==> src/rtl/bitstream_modulator.sv <==
// First-order sigma-delta bitstream modulator.
// Samples enter a two-entry FIFO through a valid/ready handshake. Each sample
// is held for one OSR-cycle frame while a DW-bit accumulator integrates it.
// The carry out of the accumulator is the output bit, so the ones-density of
// a frame tracks sample/2^DW. The carry feeds the 1-bit decimating filter's
// serial input directly.
module bitstream_modulator #(
    parameter int OSR = 64,
    parameter int DW  = 8
) (
    input  logic          CLK,
    input  logic          RST,
    input  logic [DW-1:0] IN_DATA,
    input  logic          IN_VALID,
    output logic          IN_READY,
    input  logic          ENABLE,
    output logic          OUT,
    output logic          FRAME,
    output logic          BUSY,
    output logic          UNDERRUN,
    output logic [7:0]    UNDER_CNT
);
    localparam int CW = $clog2(OSR);
    localparam logic [CW-1:0] CNT_LAST = CW'(OSR - 1);

    typedef enum logic {
        IDLE = 1'b0,
        RUN  = 1'b1
    } state_t;

    state_t        state_q, state_d;
    logic [DW-1:0] fifo0_q, fifo0_d;
    logic [DW-1:0] fifo1_q, fifo1_d;
    logic [1:0]    fill_q, fill_d;
    logic [DW-1:0] acc_q, acc_d;
    logic [DW-1:0] cur_q, cur_d;
    logic [CW-1:0] cnt_q, cnt_d;
    logic          out_q, out_d;
    logic          frame_q, frame_d;
    logic          underrun_q, underrun_d;
    logic [7:0]    under_cnt_q, under_cnt_d;
    logic          push;
    logic          pop;
    logic [DW:0]   sum;

    // Ready comes straight from the registered fill level so it never depends
    // on this cycle's pop.
    assign IN_READY  = (fill_q != 2'd2);
    assign push      = IN_VALID && IN_READY;

    assign OUT       = out_q;
    assign FRAME     = frame_q;
    assign BUSY      = (state_q == RUN);
    assign UNDERRUN  = underrun_q;
    assign UNDER_CNT = under_cnt_q;

    // Frame sequencer: integrate cur into acc, count frame cycles, and at a
    // frame boundary choose between stopping, loading the next sample, or
    // repeating the current one.
    always_comb begin
        state_d     = state_q;
        acc_d       = acc_q;
        cur_d       = cur_q;
        cnt_d       = cnt_q;
        out_d       = 1'b0;
        frame_d     = 1'b0;
        underrun_d  = 1'b0;
        under_cnt_d = under_cnt_q;
        pop         = 1'b0;
        sum         = {1'b0, acc_q} + {1'b0, cur_q};
        case (state_q)
            IDLE: begin
                cnt_d = '0;
                if (ENABLE && (fill_q != 2'd0)) begin
                    pop     = 1'b1;
                    cur_d   = fifo0_q;
                    state_d = RUN;
                end
            end
            RUN: begin
                acc_d   = sum[DW-1:0];
                out_d   = sum[DW];
                frame_d = (cnt_q == '0);
                cnt_d   = cnt_q + CW'(1);
                if (cnt_q == CNT_LAST) begin
                    if (!ENABLE) begin
                        state_d = IDLE;
                    end else if (fill_q != 2'd0) begin
                        pop   = 1'b1;
                        cur_d = fifo0_q;
                    end else begin
                        underrun_d = 1'b1;
                        if (under_cnt_q != 8'hFF) begin
                            under_cnt_d = under_cnt_q + 8'd1;
                        end
                    end
                end
            end
            default: state_d = IDLE;
        endcase
    end

    // Two-entry shift FIFO: slot 0 is always the head; a push lands in the
    // first slot that is free once this cycle's pop is accounted for.
    always_comb begin
        fifo0_d = fifo0_q;
        fifo1_d = fifo1_q;
        fill_d  = fill_q;
        if (pop) begin
            fifo0_d = fifo1_q;
        end
        if (push) begin
            if ((fill_q == 2'd0) || ((fill_q == 2'd1) && pop)) begin
                fifo0_d = IN_DATA;
            end else begin
                fifo1_d = IN_DATA;
            end
        end
        if (push && !pop) begin
            fill_d = fill_q + 2'd1;
        end else if (pop && !push) begin
            fill_d = fill_q - 2'd1;
        end
    end

    // Control, accumulator and output registers; async reset abandons any
    // partial frame and empties the FIFO.
    always_ff @(posedge CLK or negedge RST) begin
        if (!RST) begin
            state_q     <= IDLE;
            fill_q      <= 2'd0;
            acc_q       <= '0;
            cur_q       <= '0;
            cnt_q       <= '0;
            out_q       <= 1'b0;
            frame_q     <= 1'b0;
            underrun_q  <= 1'b0;
            under_cnt_q <= 8'd0;
        end else begin
            state_q     <= state_d;
            fill_q      <= fill_d;
            acc_q       <= acc_d;
            cur_q       <= cur_d;
            cnt_q       <= cnt_d;
            out_q       <= out_d;
            frame_q     <= frame_d;
            underrun_q  <= underrun_d;
            under_cnt_q <= under_cnt_d;
        end
    end

    // FIFO storage needs no reset: the fill level alone decides validity.
    always_ff @(posedge CLK) begin
        fifo0_q <= fifo0_d;
        fifo1_q <= fifo1_d;
    end

endmodule
==> config.mk <==
export PLATFORM = asap7
export DESIGN_NAME = bitstream_modulator
export DESIGN_NICKNAME = d
export VERILOG_FILES = /design/src/rtl/bitstream_modulator.sv
export SDC_FILE = /design/constraint.sdc
export NUM_CORES = 1
export LEC_CHECK = 0
export BUFFER_PORTS_ARGS = -buffer_cell BUFx2_ASAP7_75t_R
export CAP_MARGIN = 20
export CORE_AREA = 1 1 10.9 11.1
export CORNER = TC
export CTS_CLUSTER_SIZE = 20
export DETAILED_ROUTE_END_ITERATION = 12
export DIE_AREA = 0 0 11.9 12.1
export PLACE_DENSITY = 0.58
export SYNTH_ARGS = -nofsm -noshare
export SYNTH_HDL_FRONTEND = slang
export SYNTH_SLANG_ARGS = --single-unit
==> constraint.sdc <==
# times in ps, capacitances in fF
create_clock -name CLK -period 320 [get_ports CLK]
set_input_delay 32 -clock CLK [delete_from_list [all_inputs] [get_ports CLK]]
set_output_delay 32 -clock CLK [all_outputs]
set_load 2 [all_outputs]
# After elaboration in Yosys (flattened, before gate mapping)
# Index checks and enable logic that the tools add are counted.
# word_totals
regBits	52
latch_bits	0
ramBits	0
rom_bits	0
input_bits	12
mem_count	0
# classes
add_sub_neg	5
n_mul	0
n_div	0
n_lt_le_gt_ge	0
n_eq_ne	8
shifts	0
n_mux	25
n_bitwise	3
n_reduce_logical	15
# op_table
cell	n
8-bit 2-to-1 mux	7
8-bit case mux with 2 select lines	1
1-bit 2-to-1 mux	12
6-bit case mux with 2 select lines	1
8-bit by 8-bit adder with 9-bit output	1
8-bit by 1-bit adder with 8-bit output (second input constant)	1
8-bit != test (second input constant)	1
6-bit by 1-bit adder with 6-bit output (second input constant)	1
6-bit equality test (second input constant)	1
6-bit zero test	1
2-bit != test (second input constant)	3
1-bit logical AND	5
5-bit AND reduction	1
2-bit 2-to-1 mux	2
2-bit by 1-bit != test with 1-bit output (second input constant)	2
1-bit case mux with 2 select lines	2
4-bit AND reduction	1
2-bit nonzero test	2
1-bit NOT	3
2-bit by 1-bit adder with 2-bit output (second input constant)	1
2-bit by 1-bit equality test with 1-bit output (second input constant)	1
1-bit zero test	2
2-bit zero test	1
2-bit AND reduction	1
other kinds (2)	2

# Depth between registers and ports, before layout
# Gate-level depths: netlist (run 1).
# depth
ltp_word	9
depth_mapped	9

# Least setup slack after synthesis (run 1)
# No wires, ideal clock.
# synth_path
kind	register to register
startpoint	register cur_q[0]
endpoint	register acc_q[7]
setup_ps	8.6
arrival_time_ps	312.4
path_slack_ps	-1.0
path_stages_with_launch	10
n_path_buf	0
synth_period_minus_slack_ps	321.0
cell_sequence	DFFASRHQNx1 NOR2x1 FAx1 INVx1 FAx1 MAJx2 OA221x2 OR3x1 AOI21x1 XNOR2x2
# synth_via
elab_chain_cells	1
# synth_lines
item	line	rtl
from (decl)	36	logic [DW-1:0] cur_q, cur_d;
from (signal assigned)	143	cur_q <= cur_d;
8-bit by 8-bit adder with 9-bit output	70	sum = {1'b0, acc_q} + {1'b0, cur_q};
to (signal assigned)	132	acc_q <= '0;
to (signal assigned)	142	acc_q <= acc_d;
to (decl)	35	logic [DW-1:0] acc_q, acc_d;
# Every way passes these cells.
# A chain may end at the register's enable or synchronous reset.

# Final worst setup path (run 1)
# layout_path
startpoint	register acc_q[0]
endpoint	register acc_q[7]
# layout_via
elab_chain_cells	1
# layout_lines
item	line
8-bit by 8-bit adder with 9-bit output	70
# Every way passes these cells.

==> flow_summary.ini, run 1 <==
[logic_synthesis]
synthTopCellsByArea = DFFASRHQNx1 (36%), DFFHQNx1 (12%), NAND2x1 (4.8%)
ys_types = 32
synth_ff_type = DFFASRHQNx1
synth_area_um2 = 38.2
yosysTopAreaCellShare_pct = 35.8
syn_area_per_cell_um2 = 0.152
ys_seq_area_share_pct = 48.0
ys_ff_latch = 52
synth-async-reset-ratio_pct = 69.2
syn_inst = 251
yosysTopAreaCell = DFFASRHQNx1
yosysWarnings = 1

[global_routing]
grt_usage_pct = 5.25
first_global_vias = 2261
overflow = 0
grt_max_degree = 37
grt_pass1_wl_um = 1010

[layout]
nNetsFinal = 347
final_cell_mix = BUFx2 (41), DFFASRHQNx1 (36), TIEHIx1 (36)
final_common_cell = BUFx2
antenna_cells = 0
design_area_um2 = 45.6
drive_gt1_share_pct = 35.9
fillerInstances = 512
area_growth_syn_to_layout_pct = 19.6

[setup_path]
worstPathCellList = NOR2x1 > FAx1 > INVx1 > FAx1 > MAJx2 > OA221x2 > OR3x1 > AOI21x1 > XNOR2x2
cp_data_required_time_ps = 365
ff2ff_setup_slack_ps = 0.2
r2r_start = acc_q[0]
cpPeakStageDelay_ps = 72
worstSetupStartpointType = flop
rr_endpoint = acc_q[7]
critical-path-top-delay-family = adder cells
arrival_ps = 365
crit_type = reg2reg
slowest_stage = DFFASRHQNx1
worstRegToRegCells = 9
cpMostUsedCell = FAx1
cp_max_fo = 2
end_kind = flop
cp.buffers_inverters = 1

[detailed_routing]
drc = 0
drt-initial-drc-count = 43
dr_total_vias = 2379
avgViaCountPerCell = 5.83
dr.pass1.iters = 2
wl_per_cell_um = 1.40
routed_wl_um = 573
antenna_left = 0

[timing]
max_freq_mhz = 3130
setup_violations = 0
worstMarginPinSlew_ps = 157
slew_violations = 0
fin_skew_ps = 6.80
final_hold_viol_count = 0
period_share_pct = 100
slew_headroom_pct = 50.9
rsz0062_at_grt = true
hold_ws_ps = 4.20
min_period_ps = 320

[clock_tree]
insertion_delay_ps = 59
cts_made_buffers = 5
h-tree-depth = 2
cts_tree = built
cts.sinks = 52
cts.path.max_buffers = 2
cts_root_buf = BUFx2
path_clk_slew_ps = 50

[floorplan]
ios = 25
rows = 37
core_um2 = 98.2
die_width_um = 11.9
dieArea_um2 = 144
die_h_um = 12.1
start_util_pct = 38.9

[run]
drv_cap = 0

[worst_hold_path]
min_from = IN_DATA[4]
worstHoldPathCells = 3
hold_class = in2reg
min_to = fifo1_q[4]

[placement]
gp_congestion = 0.531
portBuffers = 24
hpwl_um = 430
placed_area_um2 = 44.0

[power]
peakVddDrop_mv = 2.58
power_density_mw_per_mm2 = 10200
power.leakage_nw = 37.1

[status]
outcome = completed
-- worst max-delay path by stage --
stage              from       end  depth (start not counted)
2_1_floorplan  cur_q[0]  acc_q[7]                          9
3_3_place_gp   acc_q[0]  acc_q[7]                          9
3_5_place_dp   acc_q[0]  acc_q[7]                          9
4_1_cts        acc_q[0]  acc_q[7]                          9
5_1_grt        cur_q[0]  acc_q[7]                          9
6_report       acc_q[0]  acc_q[7]                          9
-- synth_stat cells (all sizes together), types with 2 or more instances --
library cell	number
DFFASRHQN	36
INV	26
NAND2	21
AND2	17
DFFHQN	16
OA21	15
AOI21	14
AND3	13
AO21	12
BUF	10
XNOR2	10
AND4	9
OAI21	7
XOR2	7
NOR2	6
MAJ	5
OR3	5
OA211	3
OR4	3
AO32	2
FA	2
OA221	2
OA22	2
OR5	2
-- cell type report --
class / count / area [µm²] / share of cell area [%]
sequential: 52 / 18.3 / 40.1
multi-input combinational: 162 / 17.9 / 39.3
timing repair buffer: 50 / 3.85 / 8.43
tap: 74 / 2.16 / 4.73
tie: 36 / 1.57 / 3.45
inverter: 26 / 1.15 / 2.52
clock buffer: 6 / 0.481 / 1.05
clock inverter: 2 / 0.175 / 0.383
-- metrics by stage --
stage	power [mW]	utilization, %	setup WS (ps)	std cells	setup TNS (ps)
after floorplan	0.359	-	-0.978	286	-0.978
after global placement	0.379	44.8	8.02	387	0
after detailed placement	0.381	44.8	5.26	387	0
after CTS	0.469	46.2	-1.33	404	-1.33
after global routing	0.483	46.5	-11.7	408	-23.5
final	0.464	46.5	0.155	408	0
-- worst reg2reg max path: cells and delay by family, from the launching register on --
family / cells / stage delay, ps
buffers and inverters: 1 / 20
adders and majority gates: 3 / 89
xor gates and xnor gates: 1 / 25
and+or+nand+nor: 2 / 52
DFF: 1 / 72
AOI/OAI and AO/OA: 2 / 50
-- flip-flops by register name (all words and copies together), names as in the netlist --
name,count
UNDER_CNT,8
acc_q,8
cur_q,8
fifo0_q,8
fifo1_q,8
cnt_q,6
fill_q,2
BUSY,1
FRAME,1
OUT,1
UNDERRUN,1
-- power by group --
part	internal, mW	leakage [nW]	switching [mW]
sequential	0.217	10.1	0.0274
clock	0.0252	0.682	0.0639
combinational	0.0655	26.3	0.0645
total	0.308	37.1	0.156
-- timing repair --
item                       4_1_cts  5_1_grt
hold endpoints to repair        46        3
setup endpoints to repair        1        2
setup buffers                    0        1
pin swaps                        0        1
hold buffers                     9        3
gates resized for setup          0        1
-- cell families after synthesis --
logic type      count (synthesis)  share of synthesized area (%)
buf+inv                        36                           4.89
xor+xnor                       17                           7.22
fa+ha+maj                       7                           2.79
compound gates                 60                           18.1
other cells                     1                          0.115
flops                          52                           48.0
simple gates                   78                           18.9
-- per-layer routing --
metal | wire length [µm] | GRT usage, %
M2 | 249 | 12.3
M3 | 284 | 10.4
M4 | 25 | 1.68
M5 | 13 | 1.39
M6 | 0 | 0
M7 | 0 | 0
Power figures use the tool's default switching activity.
==> run 2: changes to the inputs <==
PLACE_DENSITY = 0.55   (was 0.58)
clock period = 380 ps   (was 320 ps; I/O delays follow)
==> run 2 against run 1 <==
  * Wire length is 0.87% lower
  * Sequential power fell by 16%
  * Power decreased by 16%
  * Die area did not move
  * Critical path depth unchanged
  * Core utilization shrank 1.3 points
  * Critical path type unchanged
==> flow_summary.ini, run 2 (synthesized netlist as in run 1, its figures left out) <==
[detailed_routing]
routed_wl_um = 568
drc = 0
wl_m3_um = 277
antenna_left = 0
dr.pass1.iters = 2
wl_per_cell_um = 1.45
avgViaCountPerCell = 5.97
drt-m2-wl_um = 246
top_layer_used = M5
drt-initial-drc-count = 48
wl_m4_um = 28
dr_total_vias = 2345

[timing]
fin_skew_ps = 5.71
min_period_ps = 340
max_freq_mhz = 2940
rsz0062_at_grt = false
period_share_pct = 89.4
final_hold_viol_count = 0
hold_ws_ps = 2.15
worstMarginPinSlew_ps = 160
slew_headroom_pct = 49.9
slew_violations = 0
setup_violations = 0
tns_ps = 0

[clock_tree]
path_clk_slew_ps = 47
insertion_delay_ps = 58
cts_root_buf = BUFx2
cts_tree = built
cts.path.max_buffers = 2
cts.sinks = 52
h-tree-depth = 2
cts_made_buffers = 5

[floorplan]
rows = 37
start_util_pct = 38.9
die_width_um = 11.9
dieArea_um2 = 144
core_um2 = 98.2
ios = 25
die_h_um = 12.1

[setup_path]
cp_max_fo = 3
crit_type = reg2reg
arrival_ps = 383
r2r_start = cur_q[0]
rr_endpoint = acc_q[7]
end_kind = flop
worstRegToRegCells = 9
worstSetupStartpointType = flop
cpMostUsedCell = FAx1
cpPeakStageDelay_ps = 82
slowest_stage = DFFASRHQNx1
worstPathCellList = NOR2x1 > FAx1 > INVx1 > FAx1 > MAJx2 > OA221x2 > OR3x1 > AOI21x1 > XNOR2x2
cp.buffers_inverters = 1
cp_data_required_time_ps = 423
ff2ff_setup_slack_ps = 40
critical-path-top-delay-family = adder cells

[layout]
area_growth_syn_to_layout_pct = 16.4
antenna_cells = 0
nNetsFinal = 332
final_cells = 393
final_cell_mix = BUFx2 (37), DFFASRHQNx1 (36), TIEHIx1 (36)
final_common_cell = BUFx2
drive_gt1_share_pct = 32.3

[placement]
hpwl_um = 421
gp_congestion = 0.530
dp_cells = 377
portBuffers = 24

[status]
outcome = completed

[power]
comb_power_share_pct = 27.2
power.clock.fraction_pct = 20.0
power.leakage_nw = 34.6
swShare_pct = 33.0
internal_power_uw = 262
peakVddDrop_mv = 2.23
power_density_mw_per_mm2 = 8800
p_seq_share_pct = 52.9
switchingPower_uw = 129

[worst_hold_path]
hold_class = in2async

[global_routing]
grt_max_degree = 37
overflow = 0
grt_pass1_wl_um = 974
grt_usage_pct = 5.14
first_global_vias = 2189

[run]
drv_cap = 0
## run 2: cell types whose count changed in the layout (fill, tap and decap cells not counted), sizes merged
cell | previous run | this run
BUF | 56 | 41
## run 2: cell type report
cell class	instances	area, µm²
Fill cell	513	53.8
Clock buffer	6	0.569
Tie cell	36	1.57
Inverter	26	1.14
Multi-Input combinational cell	162	17.9
Clock inverter	2	0.117
Tap cell	74	2.16
Sequential cell	52	18.3
Timing Repair Buffer	35	2.60
## run 2: per-layer routing
layer | track usage (%) | up-vias
M1 | - | 940
M2 | 11.8 | 1321
M3 | 10.2 | 66
M4 | 1.74 | 18
M5 | 1.51 | 0
M6 | 0 | 0
M7 | 0 | -
## run 2: worst max path at each step
| stage | startpoint | end | slack (ps) | depth (start not counted) |
|---|---|---|---|---|
| global placement | cur_q[0] | acc_q[7] | 51 | 9 |
| global route | cur_q[0] | acc_q[7] | 26 | 9 |
| detailed placement | cur_q[0] | acc_q[7] | 47 | 9 |
| floorplan | cur_q[0] | acc_q[7] | 59 | 9 |
| CTS | cur_q[0] | acc_q[7] | 38 | 9 |
| finish | cur_q[0] | acc_q[7] | 40 | 9 |
## run 2: power groups by stage
| stage | clock (mW) | sequential [mW] | combinational, mW |
|---|---|---|---|
| final | 0.0780 | 0.207 | 0.106 |
| after global routing | 0.0833 | 0.209 | 0.112 |
| after global placement | 0 | 0.213 | 0.104 |
| after detailed placement | 0 | 0.213 | 0.105 |
| after floorplan | 0 | 0.212 | 0.0904 |
| after CTS | 0.0798 | 0.207 | 0.107 |
## run 2: what timing repair did
item / CTS / global route
hold endpoints to repair: 8 / 0
endpoints found under the setup margin: 0 / 0
hold buffers: 8 / 0
setup buffers: 0 / 0
resized for setup: 0 / 0
## run 2: metrics by stage
step	worst slack [ps]	utilization [%]	power (mW)	area (µm²)
after floorplan	59.0	-	0.302	39.7
after global placement	50.5	43.9	0.317	43.1
after detailed placement	47.4	43.9	0.318	43.1
after CTS	37.8	45.2	0.393	44.4
after global routing	26.3	45.2	0.404	44.4
final	40.4	45.2	0.391	44.4
==> run 3: changes to the inputs <==
BUFFER_PORTS_ARGS = -buffer_cell BUFx4_ASAP7_75t_R   (was -buffer_cell BUFx2_ASAP7_75t_R)
==> run 3 against run 2 <==
  * Die area stayed put
  * Clock power is 1% lower
  * Flip-flop and latch count unchanged
  * Setup slack worse by 1.1 ps
  * Sequential power is essentially flat
  * Critical path depth did not move
  * Clock-buffer cell count did not move
  * Final cell count increased by 0.25%
  * Register-to-register slack about the same
  * Fmax is 0.33% lower
  * Global-route usage about the same
  * Critical endpoint unchanged
  * Highest routed layer unchanged
==> flow_summary.ini, run 3 (synthesized netlist as in run 1, its figures left out) <==
[setup_path]
crit_type = reg2reg
cp_data_required_time_ps = 423
arrival_ps = 383
cp_max_fo = 3
end_kind = flop
worstSetupStartpointType = flop

[timing]
slew_headroom_pct = 53.5
max_freq_mhz = 2930
min_period_ps = 341
rsz0062_at_grt = false
fin_skew_ps = 6.61
period_share_pct = 89.7
final_hold_viol_count = 0
worstMarginPinSlew_ps = 149
setup_violations = 0
tns_ps = 0
slew_violations = 0

[clock_tree]
cts_setup_buffers = 0
ctsResizeCount = 0
cts_made_buffers = 5
h-tree-depth = 2
cts_hold_buf = 6
insertion_delay_ps = 58
cts.path.max_buffers = 2
cts.sinks = 52
cts_root_buf = BUFx2
path_clk_slew_ps = 49
cts_tree = built

[layout]
nNetsFinal = 333
design_area_um2 = 45.2
area_growth_syn_to_layout_pct = 18.4
drive_gt1_share_pct = 32.5
fillerInstances = 523
antenna_cells = 0
final_cell_mix = DFFASRHQNx1 (36), TIEHIx1 (36), INVx1 (27)

[global_routing]
grt_usage_pct = 5.14
first_global_vias = 2162
grt_max_degree = 37
grt_pass1_wl_um = 968
overflow = 0

[placement]
gp_congestion = 0.525
placed_area_um2 = 43.8
hpwl_um = 421
portBuffers = 24

[status]
outcome = completed

[power]
peakVddDrop_mv = 1.94
power_density_mw_per_mm2 = 8690
power.leakage_nw = 36.2

[detailed_routing]
dr.pass1.iters = 3
wl_m4_um = 26
drc = 0
dr_total_vias = 2275
routed_wl_um = 566
drt-initial-drc-count = 56
antenna_left = 0
drt-m2-wl_um = 249
wl_per_cell_um = 1.44
avgViaCountPerCell = 5.77
wl_m3_um = 275

[floorplan]
ios = 25
die_width_um = 11.9
core_um2 = 98.2
rows = 37
dieArea_um2 = 144
start_util_pct = 38.9
die_h_um = 12.1

[worst_hold_path]
hold_class = in2async

[run]
drv_cap = 0
run 3: changes by cell type in the layout (fill, tap and decap cells not counted):
cell   previous run  this run
BUFx2            37        14
BUFx4             0        24
run 3: worst paths after layout:
path,from,endpoint,slack (ps),cells past startpoint
max in group asynchronous,RST,UNDER_CNT[7],343,2
hold reg to reg,fifo0_q[2],cur_q[2],57,2
setup / recovery,cur_q[0],acc_q[7],39,9
setup reg to reg,cur_q[0],acc_q[7],39,9
min in group CLK,IN_VALID,fill_q[1],16,3
hold / removal,RST,cur_q[5],0.9,2
run 3: stage by stage:
| step | utilization, % | setup slack (ps) | power [mW] | hold slack (ps) | std cells |
|---|---|---|---|---|---|
| 6_report | 46.0 | 39.2 | 0.392 | 0.854 | 394 |
| 3_5_place_dp | 44.6 | 47.3 | 0.321 | 59.9 | 377 |
| 5_1_grt | 46.0 | 23.5 | 0.407 | 3.03 | 394 |
| 4_1_cts | 45.8 | 37.0 | 0.395 | 0.342 | 391 |
| 3_3_place_gp | 44.6 | 50.5 | 0.320 | 59.1 | 377 |
| 2_1_floorplan | - | 59.0 | 0.302 | 16.8 | 286 |
run 3: area by class of cell:
type	count	area, µm²	share of cell area, %
flip-flops and latches	52	18.3	40.5
multi-input cells	162	17.9	39.7
repair buffers	36	3.37	7.46
well taps	74	2.16	4.78
tie cells	36	1.57	3.49
inverters	26	1.14	2.52
clock buffers	6	0.569	1.26
clock inverters	2	0.117	0.258
run 3: per-layer routing:
metal	share of wire, %	track usage [%]
M5	2.5	1.51
M3	49	10.2
M7	0	0
M2	44	11.8
M4	4.6	1.76
M6	0	0
run 3: power breakdown:
part           total (mW)  switching (mW)  internal (mW)
sequential          0.206          0.0229          0.183
combinational       0.109          0.0537         0.0554
clock              0.0772          0.0510         0.0262
run 3: critical path, cell delays in order (launching register included):
cell,delay (ps)
DFFASRHQNx1,82
NOR2x1,21
FAx1,27
INVx1,20
FAx1,28
MAJx2,38
OA221x2,36
OR3x1,32
AOI21x1,13
XNOR2x2,28
